**src/rtl/uart_rx_fifo.sv**
```systemverilog
// First-word-fall-through FIFO between the UART receive assembler and the system controller.
// The head word is on rd_data with zero read latency; writes that arrive while full are dropped and flagged.
module uart_rx_fifo #(
  parameter int DATA_W    = 32,
  parameter int DEPTH     = 16,
  parameter int AFULL_LVL = 12
) (
  input  logic                     clk,
  input  logic                     rst,
  input  logic                     wr_en,
  input  logic [DATA_W-1:0]        wr_data,
  output logic                     full,
  output logic                     almost_full,
  input  logic                     rd_en,
  output logic [DATA_W-1:0]        rd_data,
  output logic                     empty,
  output logic [$clog2(DEPTH):0]   level,
  output logic                     overflow,
  output logic                     underflow,
  input  logic                     clr_err
);

  localparam int AW = $clog2(DEPTH);
  localparam int LW = AW + 1;

  logic [DATA_W-1:0] mem_q [DEPTH];

  logic [AW-1:0] wr_ptr_q, wr_ptr_d;
  logic [AW-1:0] rd_ptr_q, rd_ptr_d;
  logic [LW-1:0] level_q, level_d;
  logic          full_q, full_d;
  logic          empty_q, empty_d;
  logic          afull_q, afull_d;
  logic          overflow_q, overflow_d;
  logic          underflow_q, underflow_d;

  logic wr_acc;
  logic rd_acc;
  logic wr_drop;
  logic rd_bad;

  // A full FIFO still takes a write when the same cycle pops, so level stays at DEPTH.
  assign wr_acc  = wr_en && (!full_q || rd_en);
  assign wr_drop = wr_en && full_q && !rd_en;
  assign rd_acc  = rd_en && !empty_q;
  assign rd_bad  = rd_en && empty_q;

  always_comb begin
    wr_ptr_d = wr_ptr_q;
    rd_ptr_d = rd_ptr_q;
    level_d  = level_q;

    if (wr_acc) begin
      wr_ptr_d = wr_ptr_q + AW'(1);
    end
    if (rd_acc) begin
      rd_ptr_d = rd_ptr_q + AW'(1);
    end

    if (wr_acc && !rd_acc) begin
      level_d = level_q + LW'(1);
    end else if (rd_acc && !wr_acc) begin
      level_d = level_q - LW'(1);
    end

    full_d  = (level_d == LW'(DEPTH));
    empty_d = (level_d == '0);
    afull_d = (level_d >= LW'(AFULL_LVL));
  end

  // A new error event in the clearing cycle keeps its flag set.
  always_comb begin
    overflow_d  = overflow_q;
    underflow_d = underflow_q;
    if (clr_err) begin
      overflow_d  = 1'b0;
      underflow_d = 1'b0;
    end
    if (wr_drop) begin
      overflow_d = 1'b1;
    end
    if (rd_bad) begin
      underflow_d = 1'b1;
    end
  end

  always_ff @(posedge clk) begin
    if (rst) begin
      wr_ptr_q    <= '0;
      rd_ptr_q    <= '0;
      level_q     <= '0;
      full_q      <= 1'b0;
      empty_q     <= 1'b1;
      afull_q     <= 1'b0;
      overflow_q  <= 1'b0;
      underflow_q <= 1'b0;
    end else begin
      wr_ptr_q    <= wr_ptr_d;
      rd_ptr_q    <= rd_ptr_d;
      level_q     <= level_d;
      full_q      <= full_d;
      empty_q     <= empty_d;
      afull_q     <= afull_d;
      overflow_q  <= overflow_d;
      underflow_q <= underflow_d;
    end
  end

  always_ff @(posedge clk) begin
    if (!rst && wr_acc) begin
      mem_q[wr_ptr_q] <= wr_data;
    end
  end

  assign rd_data     = empty_q ? '0 : mem_q[rd_ptr_q];
  assign full        = full_q;
  assign empty       = empty_q;
  assign almost_full = afull_q;
  assign level       = level_q;
  assign overflow    = overflow_q;
  assign underflow   = underflow_q;

endmodule

```
**config.mk**
```make
export PLATFORM = ihp-sg13g2
export DESIGN_NAME = uart_rx_fifo
export DESIGN_NICKNAME = d
export VERILOG_FILES = /design/src/rtl/uart_rx_fifo.sv
export SDC_FILE = /design/constraint.sdc
export NUM_CORES = 1
export LEC_CHECK = 0
export BUFFER_PORTS_ARGS = -buffer_cell sg13g2_buf_4
export CAP_MARGIN = 15
export CORE_UTILIZATION = 55
export CTS_CLUSTER_SIZE = 5
export DETAILED_ROUTE_END_ITERATION = 7
export PLACE_DENSITY = 0.78
export SLEW_MARGIN = 40
export SYNTH_ARGS = -nofsm -noshare
export SYNTH_HDL_FRONTEND = slang
export SYNTH_SLANG_ARGS = --single-unit
```
**constraint.sdc**
```tcl
create_clock -name clk -period 1.1 [get_ports clk]
set_input_delay 0.11 -clock clk [delete_from_list [all_inputs] [get_ports clk]]
set_output_delay 0.11 -clock clk [all_outputs]
set_load 0.01 [all_outputs]
```
==> results.rst, run 1 <==
.. list-table::
   :header-rows: 1

   * - Metric
     - Value
   * - Clock-pin slew on the worst setup and hold paths
     - 0.02 ns
   * - Top-level port count
     - 79
   * - Reported leakage power
     - 1990 nW
   * - Highest clock rate
     - 571 MHz
   * - Die Height
     - 324 um
   * - Tapcell count
     - 0
   * - Part of the cycle the worst path needs
     - 1.59
   * - Total power density per cell area
     - 956 nW/um^2
   * - Total grt overflow
     - 0
   * - Worst setup timing slack at the placement stage
     - -0.368 ns
   * - Minimum hold slack
     - 0.0519 ns
   * - Critical Path AT
     - 1.64 ns
   * - Hold Vio Cnt, Final
     - 0
   * - Drt first pass iters
     - 5
   * - Number of antenna violations at the first check in global routing
     - 0
   * - Number of pins exceeding their max-slew limit in the final report
     - 0
   * - CORE AREA
     - 83000 um^2
   * - Share of cell area taken by muxes after synthesis
     - 0.310
   * - Clock tree from TritonCTS
     - built
   * - DIE AREA
     - 105000 um^2
   * - Primary flip-flop cell chosen by synthesis mapping
     - sg13g2_dfrbpq_1
   * - Starting density of the core
     - 0.555
   * - Pin count of the biggest net entering global routing
     - 17
   * - ANT nets after route
     - 0
   * - Area of the mapped netlist
     - 46100 um^2
   * - Maximum buffer depth of the clock tree
     - 3
   * - Nature of the critical path endpoint
     - output port
   * - Status
     - finished, violations left
   * - Number of instances in the synthesized netlist
     - 1672
   * - Clock insertion delay at the later pin of the skew report
     - 0.35 ns
   * - Violation count after the first detailed-routing iteration
     - 1015
   * - Worst relative slew slack
     - 0.866
   * - Cts bufs inserted
     - 124
   * - H-tree depth
     - 4
   * - Detail-routed net length per standard cell
     - 37.3 um
   * - Min setup slack post-route
     - -0.651 ns
   * - Distinct cell type count of the synthesized netlist
     - 37
   * - Total placed instance area
     - 53600 um^2
   * - Startpoint Class
     - flip-flop
   * - Mean post-synth cell area
     - 27.6 um^2
   * - Slew at the pin closest to its max-slew limit
     - 0.336 ns
   * - Core Util, Final
     - 0.758
   * - Total inserted antenna cells
     - 0
   * - Final critical delay including setup and external delays
     - 1.75 ns
   * - Nets
     - 2659
   * - Share of post-route cells with drive strength above 1
     - 0.190
   * - Clock sink total
     - 534
   * - Clk root buf
     - sg13g2_buf_16
   * - Number of global-route vias before repair
     - 17400
   * - CP max FO
     - 8
   * - Fillers
     - 2675
   * - Total wirelength of the detailed-routed design
     - 98.0 mm
   * - Average vias per placed instance
     - 6.29
   * - Half-perimeter wire length after placement
     - 61.8 mm
   * - Data required time of the worst path
     - 0.99 ns
   * - Placed instance count
     - 2422
   * - Worst voltage drop across the vdd grid
     - 17600 uV
   * - Synthesized-area fraction occupied by ao, oa, aoi and oai cells
     - 0.0213
   * - Register area share after synthesis
     - 0.568
   * - Max-fanout violation count
     - 1
   * - Total of warnings raised by yosys
     - 1
   * - Main combinational cell family by area after synthesis
     - multiplexers
   * - Path class of the lowest-slack min-delay path
     - primary input to flip-flop
   * - GRT Total Usage
     - 0.114
   * - Critical path class
     - flip-flop to output port
   * - Cell area after layout
     - 62900 um^2
   * - Wire length of the first global-routing pass
     - 139 mm
   * - Max Cap Violations
     - 0
   * - Vias after detailed routing
     - 16500
   * - Cell Rows
     - 76
   * - DRC
     - 0
   * - Post-layout instance count excluding filler cells
     - 2631
   * - Setup repair after global routing missed its margin
     - yes
   * - Die boundary width
     - 324 um
   * - Total of buffers placed on input and output ports
     - 78
   * - Clock tree skew after final layout
     - 0.0130 ns
   * - Simple-gate portion of the synthesized area
     - 0.0307
   * - Violated checks
     - max-fanout violations, negative setup slack
   * - Area share of xor/xnor cells in the synthesized design
     - 0.00441
   * - Placer Congestion
     - 0.477
   * - Area delta synth->final
     - 36.4%
   * - Synth Register Bits
     - 534
   * - Final count of negative-setup-slack endpoints
     - 533
## timing repair
| action | 4_1_cts | 5_1_grt |
|---|---|---|
| pin swaps | 40 | 49 |
| endpoints found under the hold margin | 66 | 0 |
| hold buffers | 22 | 0 |
| cloned | 0 | 0 |
| gates resized for setup | 162 | 94 |
| endpoints found under the setup margin | 514 | 554 |
| setup buffers | 27 | 40 |
## synthesized netlist by cell type, types with 13 or more instances
cell type,n,share of area
sg13g2_buf_2,27,0.0053
sg13g2_a21oi_1,19,0.0037
sg13g2_dfrbpq_1,534,0.57
sg13g2_a22oi_1,41,0.0097
sg13g2_buf_8,47,0.024
sg13g2_buf_4,29,0.0091
sg13g2_nand3_1,23,0.0045
sg13g2_nor2_1,37,0.0058
sg13g2_buf_16,13,0.013
sg13g2_o21ai_1,14,0.0028
sg13g2_nand2_1,28,0.0044
sg13g2_mux4_1,113,0.093
sg13g2_mux2_1,550,0.22
sg13g2_buf_1,86,0.014
sg13g2_nor2b_1,24,0.0047
## worst paths after layout
path,startpoint,endpoint,slack (ns),cells past startpoint
worst max-delay path,flip-flop,rd_data[11],-0.65,10
worst min-delay path,rst,level[2],0.05,3
worst max register to register,full,mem_q[13][31],-0.20,9
worst min register to register,mem_q[10][29],mem_q[10][29],0.31,1
## sequential cells by signal, indices dropped and copies added, names as in the netlist, named ones only
name,flops
rd_ptr_q,4
mem_q,512
almost_full,1
full,1
wr_ptr_q,4
level,5
underflow,1
overflow,1
empty,1
## cells by family after synthesis
family	count (synthesis)
other	1
muxes	663
and+or+nand+nor	159
xor gates and xnor gates	14
DFF	534
buffers and inverters	210
AOI/OAI and AO/OA	91
## routing by layer
layer	GRT usage	share of wire	wire [um]
Metal2	0.291	0.55	54000
Metal3	0.173	0.41	40000
Metal5	0	0	0
Metal4	0.00495	0.041	3990
## critical path, cell delays in order, from the launching register on
cell,delay [ns]
sg13g2_dfrbpq_2,0.20
sg13g2_buf_8,0.10
sg13g2_buf_8,0.09
sg13g2_buf_16,0.08
sg13g2_buf_8,0.08
sg13g2_nor2b_1,0.09
sg13g2_a21oi_1,0.06
sg13g2_mux2_1,0.15
sg13g2_a221oi_1,0.21
sg13g2_a21o_1,0.15
sg13g2_buf_8,0.09
## power breakdown
group	switching (mW)	total, mW	internal [mW]
logic	2.66	6.34	3.68
clock network	7.16	24.2	17.0
registers	0.761	29.6	28.8
## placed cells by master (no fill, tap or decap), types with 2 or more instances in the layout
cell type             count
sg13g2_nand2b_1           8
sg13g2_a21oi_1           16
sg13g2_inv_1              8
sg13g2_tiehi            534
sg13g2_o21ai_1           14
sg13g2_nor3_2             5
sg13g2_or3_1              2
sg13g2_nor2b_2            4
sg13g2_buf_2             31
sg13g2_buf_1            157
sg13g2_nor3_1             3
sg13g2_buf_4             86
sg13g2_nor2b_1           21
sg13g2_a21o_1             6
sg13g2_buf_8            105
sg13g2_nand2_2           14
sg13g2_buf_16           226
sg13g2_xnor2_1            7
sg13g2_nand4_1            4
sg13g2_dfrbpq_1         527
sg13g2_and2_2             2
sg13g2_or4_1              2
sg13g2_a221oi_1          11
sg13g2_nor2_1            27
sg13g2_mux2_1           550
sg13g2_dfrbpq_2           7
sg13g2_xor2_1             7
sg13g2_dlygate4sd3_1     22
sg13g2_and2_1             7
sg13g2_mux4_1           113
sg13g2_nand2b_2           3
sg13g2_a22oi_1           41
sg13g2_nand2_1           14
sg13g2_nor2_2            11
sg13g2_nand3_1           23
sg13g2_a21oi_2            3
sg13g2_nor4_1             3
sg13g2_nand3b_1           3
## stage by stage
stage                     power, mW  TNS [ns]
after CTS                      59.6    -40.97
after global placement         35.2    -48.46
after detailed placement       35.4    -53.13
after floorplan                33.1     -9.20
after global routing           61.5   -108.85
final                          60.1    -60.67
## layout make-up
cell class	instances	area, um^2	share of cell area
multi-input cells	927	17000	0.271
clock inverters	1	5.44	0.0000866
inverters	8	49.0	0.000779
clock buffers	134	5890	0.0936
tie cells	534	3880	0.0616
flip-flops and latches	534	26200	0.416
repair buffers	493	9870	0.157
(Power assumes the default switching activity.)
==> run 2: changes to the inputs <==
--- a/config.mk
+++ b/config.mk
@@ -5,8 +5,10 @@
 export SDC_FILE = /design/constraint.sdc
 export NUM_CORES = 1
 export LEC_CHECK = 0
+export ABC_AREA = 1
 export BUFFER_PORTS_ARGS = -buffer_cell sg13g2_buf_4
 export CAP_MARGIN = 15
+export CORE_ASPECT_RATIO = 1.1
 export CORE_UTILIZATION = 55
 export CTS_CLUSTER_SIZE = 5
 export DETAILED_ROUTE_END_ITERATION = 7
==> run 2 against run 1 <==
  * The flow still finishes with violations (max-fanout violations, negative setup slack)
  * Critical path depth decreased by 1
  * Die area increased by 3.1%
  * Area after synthesis increased by 3.4%
  * Fmax decreased by 4.1%
  * Critical path type unchanged
==> results.rst, run 2 <==
.. list-table::
   :header-rows: 1

   * - Metric
     - Value
   * - Largest reg by FF count
     - mem_q
   * - CORE AREA
     - 85800 um^2
   * - Tapcell count
     - 0
   * - Share of post-route cells with drive strength above 1
     - 0.227
   * - Yosys top cell area share
     - 0.549
   * - Die Height
     - 344 um
   * - Mean post-synth cell area
     - 16.2 um^2
   * - Slowest stage cell on the critical path
     - sg13g2_dfrbpq_2
   * - DIE AREA
     - 109000 um^2
   * - Violated checks
     - max-fanout violations, negative setup slack
   * - Min setup slack post-route
     - -0.726 ns
   * - Violation count after the first detailed-routing iteration
     - 4798
   * - Cells taking the most area after synthesis
     - sg13g2_dfrbpq_1, sg13g2_o21ai_1, sg13g2_nand2_1
   * - Share of power burned in registers
     - 0.481
   * - Area of the mapped netlist
     - 47700 um^2
   * - Startpoint Class
     - flip-flop
   * - Average vias per placed instance
     - 7.60
   * - Tot Pwr
     - 61.2 mW
   * - Clock insertion delay at the later pin of the skew report
     - 0.35 ns
   * - Internal portion of total power
     - 48.5 mW
   * - Maximum buffer depth of the clock tree
     - 3
   * - Distinct cell type count of the synthesized netlist
     - 28
   * - Most common cell in the netlist
     - sg13g2_o21ai_1
   * - Detail-routed net length per standard cell
     - 44.5 um
   * - Vias after detailed routing
     - 31100
   * - Final count of negative-setup-slack endpoints
     - 554
   * - Total power density per cell area
     - 850 nW/um^2
   * - Number of flip-flops in the largest register
     - 512
   * - Clk root buf
     - sg13g2_buf_16
   * - Combinational fraction of design power
     - 0.113
   * - Largest stage delay on the critical path
     - 0.24 ns
   * - Cell Rows
     - 81
   * - Total Metal3 wirelength after detailed routing
     - 63.7 mm
   * - Clock-pin slew on the worst setup and hold paths
     - 0.03 ns
   * - Number of global-route vias before repair
     - 27300
   * - Worst path most repeated cell
     - sg13g2_nand3_1
   * - Total of buffers placed on input and output ports
     - 78
   * - Clock tree from TritonCTS
     - built
   * - Highest clock rate
     - 548 MHz
   * - Post-synth top area cell
     - sg13g2_dfrbpq_1
   * - Slew at the pin closest to its max-slew limit
     - 0.355 ns
   * - H-tree depth
     - 4
   * - GRT Total Usage
     - 0.176
   * - Hold Vio Cnt, Final
     - 0
   * - Drt first pass iters
     - 5
   * - Number of pins exceeding their max-slew limit in the final report
     - 0
   * - ANT nets after route
     - 0
   * - Max Cap Violations
     - 0
   * - Total wirelength of the detailed-routed design
     - 182 mm
   * - Final critical delay including setup and external delays
     - 1.83 ns
   * - Primary flip-flop cell chosen by synthesis mapping
     - sg13g2_dfrbpq_1
   * - Number of instances in the synthesized netlist
     - 2952
   * - Part of the cycle the worst path needs
     - 1.66
   * - Path class of the lowest-slack min-delay path
     - primary input to flip-flop
   * - Reported leakage power
     - 1810 nW
   * - Commonest cells after routing, fill and taps aside
     - sg13g2_o21ai_1, sg13g2_tiehi, sg13g2_dfrbpq_1
   * - Core Util, Final
     - 0.839
   * - Worst voltage drop across the vdd grid
     - 20000 uV
   * - Data required time of the worst path
     - 0.99 ns
   * - Ranking of synthesized cells by instance count
     - sg13g2_o21ai_1, sg13g2_dfrbpq_1, sg13g2_nand2_1, sg13g2_nand2b_1, sg13g2_nand3_1
   * - Register area share after synthesis
     - 0.549
   * - Top-level port count
     - 79
   * - Setup repair after global routing missed its margin
     - yes
   * - Wire length of the first global-routing pass
     - 219 mm
   * - Clock sink total
     - 534
   * - Total of warnings raised by yosys
     - 1
   * - Clock network power share
     - 0.406
   * - Critical Path AT
     - 1.72 ns
   * - Clock tree skew after final layout
     - 0.0126 ns
   * - Nature of the critical path endpoint
     - output port
   * - Starting density of the core
     - 0.555
   * - Die boundary width
     - 316 um
   * - Switching share of total power
     - 0.207
   * - Chain of cells forming the critical path
     - buf_16 -> buf_4 -> buf_8 -> nand2b_1 -> nand3_1 -> nand3_1 -> nand3_1 -> a21oi_2 -> buf_8
   * - Half-perimeter wire length after placement
     - 75.8 mm
   * - Number of antenna violations at the first check in global routing
     - 0
   * - Most common library cell in the layout ignoring fill and taps
     - sg13g2_o21ai_1
   * - Total grt overflow
     - 0
   * - Switching pwr
     - 12.7 mW
   * - Critical path class
     - flip-flop to output port
   * - Max-fanout violation count
     - 1
   * - Area delta synth->final
     - 51.0%
   * - Nets
     - 4124
   * - Status
     - finished, violations left
   * - Highest metal layer with signal wires
     - Metal5
   * - Synth Register Bits
     - 534
   * - DRC
     - 0
   * - Worst relative slew slack
     - 0.859
   * - DRT Metal2 WL
     - 77.8 mm
   * - Sum of Metal4 wire segment lengths after detailed routing
     - 39.7 mm
   * - CP max FO
     - 8
   * - Total inserted antenna cells
     - 0
   * - Cts bufs inserted
     - 124
   * - Pin count of the biggest net entering global routing
     - 17
   * - Placer Congestion
     - 0.477
run 2: changes by cell type in the layout (fill, tap and decap cells not counted), moves of 89 or more:
cell	change
sg13g2_buf_16	+89
sg13g2_buf_8	+108
sg13g2_mux2_1	-550
sg13g2_mux4_1	-113
sg13g2_nand2_1	+349
sg13g2_nand2_2	+179
sg13g2_nand2b_1	+394
sg13g2_nand3_1	+369
sg13g2_o21ai_1	+550
run 2: metrics by stage:
stage               TNS, ns  worst slack, ns  cell area, um^2  hold slack (ns)  std cells
floorplan            -0.502          -0.0173            51500            0.224       3485
global placement     -73.62           -0.231            56500            0.274       3831
detailed placement   -94.78           -0.313            56500            0.278       3832
CTS                  -91.74           -0.516            68900          0.00228       4055
global route        -252.30           -0.814            72000           0.0277       4097
finish              -222.92           -0.726            72000           0.0645       4097
run 2: area by class of cell:
cell class | instances | area, um^2
Multi-Input combinational cell | 2054 | 18700
Clock inverter | 1 | 5.44
Timing Repair Buffer | 734 | 16700
Tie cell | 534 | 3880
Inverter | 105 | 622
Sequential cell | 534 | 26200
Fill cell | 2092 | 13800
Clock buffer | 135 | 5890
run 2: repair_timing:
| action | 4_1_cts | 5_1_grt |
|---|---|---|
| setup buffers | 72 | 73 |
| hold endpoints to repair | 29 | 0 |
| gates resized for setup | 564 | 305 |
| hold buffers | 16 | 0 |
| endpoints found under the setup margin | 545 | 558 |
| pin swaps | 73 | 125 |
run 2: path summary, 6_finish.rpt:
| path | startpoint | to | slack (ns) | depth (start not counted) |
|---|---|---|---|---|
| worst max register to register | full | mem_q[14][16] | -0.56 | 9 |
| worst min-delay path | wr_en | overflow | 0.06 | 4 |
| worst max-delay path | flip-flop | rd_data[0] | -0.73 | 9 |
| worst min register to register | mem_q[10][9] | mem_q[10][9] | 0.29 | 2 |
run 2: critical path, delay by kind of cell, from the launching register on:
family                 cells  cell delay [ns]
AO/OA/AOI/OAI              1             0.17
buffers and inverters      4             0.43
flip-flops                 1             0.24
AND/OR/NAND/NOR            4             0.51
run 2: power by group through the flow:
stage / Combinational [mW] / Sequential, mW / Clock [mW]
global route: 7.24 / 29.5 / 25.4
global placement: 4.62 / 29.2 / 0
floorplan: 2.80 / 29.1 / 0
CTS: 5.50 / 29.1 / 24.0
detailed placement: 4.77 / 29.3 / 0
finish: 6.92 / 29.4 / 24.9
run 2: logic make-up (layout without fill, tap and decap cells):
kind of cell    count (synthesis)  after routing  share of synthesized area
simple gates                 1386           1386                      0.245
compound gates                666            666                      0.127
flops                         534            534                      0.549
buf+inv                       363            975                     0.0779
xor+xnor                        2              2                   0.000609
other cells                     1            534                   0.000152
run 2: layer usage:
| layer | global-route usage | vias to the layer above |
|---|---|---|
| Metal1 | - | 12000 |
| Metal2 | 0.454 | 14800 |
| Metal3 | 0.225 | 4116 |
| Metal4 | 0.0538 | 193 |
| Metal5 | 0 | - |
==> run 3: changes to the inputs <==
--- a/config.mk
+++ b/config.mk
@@ -12,8 +12,9 @@
 export CORE_UTILIZATION = 55
 export CTS_CLUSTER_SIZE = 5
 export DETAILED_ROUTE_END_ITERATION = 7
+export HOLD_SLACK_MARGIN = 0.03
 export PLACE_DENSITY = 0.78
-export SLEW_MARGIN = 40
+export SKIP_CTS_REPAIR_TIMING = 1
 export SYNTH_ARGS = -nofsm -noshare
 export SYNTH_HDL_FRONTEND = slang
 export SYNTH_SLANG_ARGS = --single-unit
==> run 3 against run 2 <==
  * The run still ends with max-fanout violations, negative setup slack unresolved
  * Clock power is 2% lower
  * Sequential power hardly changed
  * Die area stayed put
  * Global-route usage is 5.1 points lower
  * Non-clock buffer count is 60 lower
  * Cell count is 1.5% lower
  * Critical path type unchanged
==> results.rst, run 3 (synthesized netlist as in run 2, its figures left out) <==
.. list-table::
   :header-rows: 1

   * - Metric
     - Value
   * - Tapcell count
     - 0
   * - Starting density of the core
     - 0.555
   * - Slew at the pin closest to its max-slew limit
     - 0.349 ns
   * - Placer Congestion
     - 0.477
   * - Data required time of the worst path
     - 0.99 ns
   * - Clock-pin slew on the worst setup and hold paths
     - 0.02 ns
   * - CP max FO
     - 7
   * - Cell Rows
     - 81
   * - Total inserted antenna cells
     - 0
   * - Share of power burned in registers
     - 0.492
   * - Clock insertion delay at the later pin of the skew report
     - 0.34 ns
   * - Drt first pass iters
     - 5
   * - Clock sink total
     - 534
   * - Final critical delay including setup and external delays
     - 1.71 ns
   * - Internal portion of total power
     - 48.3 mW
   * - Final count of negative-setup-slack endpoints
     - 551
   * - Critical path class
     - flip-flop to output port
   * - Top-level port count
     - 79
   * - Critical Path AT
     - 1.60 ns
   * - Maximum buffer depth of the clock tree
     - 3
   * - End point of the critical path
     - rd_data[0]
   * - Clock tree skew after final layout
     - 0.0133 ns
   * - Nature of the critical path endpoint
     - output port
   * - Part of the cycle the worst path needs
     - 1.55
   * - Path class of the lowest-slack min-delay path
     - primary input to flip-flop
   * - Vias after detailed routing
     - 26700
   * - GRT Total Usage
     - 0.126
   * - Switching pwr
     - 11.1 mW
   * - Total Metal3 wirelength after detailed routing
     - 49.2 mm
   * - Status
     - finished, violations left
   * - Number of pins exceeding their max-slew limit in the final report
     - 0
   * - Worst voltage drop across the vdd grid
     - 25100 uV
   * - Max-fanout violation count
     - 1
   * - Reported leakage power
     - 1900 nW
   * - Largest stage delay on the critical path
     - 0.21 ns
   * - Setup repair after global routing missed its margin
     - yes
   * - DIE AREA
     - 109000 um^2
   * - Total power density per cell area
     - 886 nW/um^2
   * - Die boundary width
     - 316 um
   * - DRC
     - 0
   * - Core Util, Final
     - 0.781
   * - Hold Vio Cnt, Final
     - 0
   * - Critical register-to-register path endpoint
     - mem_q[7][22]
   * - Chain of cells forming the critical path
     - inv_4 -> buf_8 -> buf_4 -> buf_8 -> nand2b_1 -> nand3_1 -> nand3_1 -> nand3_1 -> a21oi_2 -> buf_8
   * - Worst relative slew slack
     - 0.861
   * - Nets
     - 4064
   * - Average vias per placed instance
     - 6.62
   * - Sum Neg Setup Slack
     - -162.26 ns
   * - Area delta synth->final
     - 40.7%
   * - Pin count of the biggest net entering global routing
     - 17
   * - Flop-to-flop setup slack
     - -0.59 ns
   * - CORE AREA
     - 85800 um^2
   * - DRT Metal2 WL
     - 65.0 mm
   * - Total grt overflow
     - 0
   * - Detail-routed net length per standard cell
     - 32.8 um
   * - H-tree depth
     - 4
   * - Wire length of the first global-routing pass
     - 162 mm
   * - Most common library cell in the layout ignoring fill and taps
     - sg13g2_o21ai_1
   * - Clock tree from TritonCTS
     - built
   * - Highest clock rate
     - 586 MHz
   * - Startpoint Class
     - flip-flop
   * - Max Cap Violations
     - 0
   * - Combinational fraction of design power
     - 0.100
   * - Clock network power share
     - 0.408
   * - Share of post-route cells with drive strength above 1
     - 0.183
   * - Violation count after the first detailed-routing iteration
     - 2933
   * - Count of cells along the worst register-to-register path
     - 14
   * - Highest metal layer with signal wires
     - Metal5
   * - Commonest cells after routing, fill and taps aside
     - sg13g2_o21ai_1, sg13g2_tiehi, sg13g2_dfrbpq_1
   * - Min setup slack post-route
     - -0.606 ns
   * - Total wirelength of the detailed-routed design
     - 132 mm
   * - Sum of Metal4 wire segment lengths after detailed routing
     - 18.0 mm
   * - Number of flip-flops in the largest register
     - 512
   * - ANT nets after route
     - 0
   * - Cts bufs inserted
     - 124
   * - Slowest stage cell on the critical path
     - sg13g2_dfrbpq_2
   * - Violated checks
     - max-fanout violations, negative setup slack
   * - Die Height
     - 344 um
   * - Number of antenna violations at the first check in global routing
     - 0
   * - Half-perimeter wire length after placement
     - 75.8 mm
   * - Largest reg by FF count
     - mem_q
   * - Number of global-route vias before repair
     - 23300
   * - Switching share of total power
     - 0.187
   * - Clk root buf
     - sg13g2_buf_16
   * - Total of buffers placed on input and output ports
     - 78
   * - RR Startpoint
     - full
[run 3: worst max-delay path: cells and delay by family (launching register included)]
kind	cells	cell delay [ns]
AO/OA/AOI/OAI	1	0.16
buffers and inverters	5	0.46
flip-flops	1	0.21
AND/OR/NAND/NOR	4	0.42
[run 3: worst min path at each step]
stage	from	to	slack [ns]	cells past startpoint
CTS	rd_en	underflow	-0.08	3
global route	wr_data[8]	mem_q[1][8]	0.03	3
floorplan	wr_en	overflow	0.22	2
global placement	mem_q[4][3]	mem_q[4][3]	0.27	2
detailed placement	mem_q[0][9]	mem_q[0][9]	0.28	2
finish	wr_data[8]	mem_q[1][8]	0.08	3
[run 3: layout make-up]
type                    count  area (um^2)
tie cells                 534         3880
inverters                 105          610
multi-input cells        2054        18200
flip-flops and latches    534        26200
repair buffers            674        12300
clock buffers             135         5890
clock inverters             1         5.44
fillers                  2901        18800
[run 3: routing by layer]
metal   GRT usage  vias to the layer above
Metal4    0.00383                       32
Metal3      0.186                     2176
Metal1          -                    11900
Metal5          0                        -
Metal2      0.325                    12700
[run 3: power groups by stage]
stage	registers, mW	logic, mW	clock network (mW)
after global routing	29.3	6.40	25.0
after detailed placement	29.3	4.77	0
after CTS	29.1	4.86	24.0
after floorplan	29.1	2.80	0
final	29.2	5.94	24.3
after global placement	29.2	4.62	0
[run 3: per-stage QoR]
stage | hold WS [ns] | power, mW | setup WS (ns) | std cells | instance area [um^2]
floorplan | 0.224 | 31.9 | -0.0173 | 3485 | 51500
global placement | 0.274 | 33.8 | -0.231 | 3831 | 56500
detailed placement | 0.278 | 34.1 | -0.313 | 3832 | 56500
CTS | -0.0826 | 57.9 | -0.751 | 3968 | 62400
global route | 0.0326 | 60.7 | -0.751 | 4037 | 67100
finish | 0.0778 | 59.4 | -0.606 | 4037 | 67100
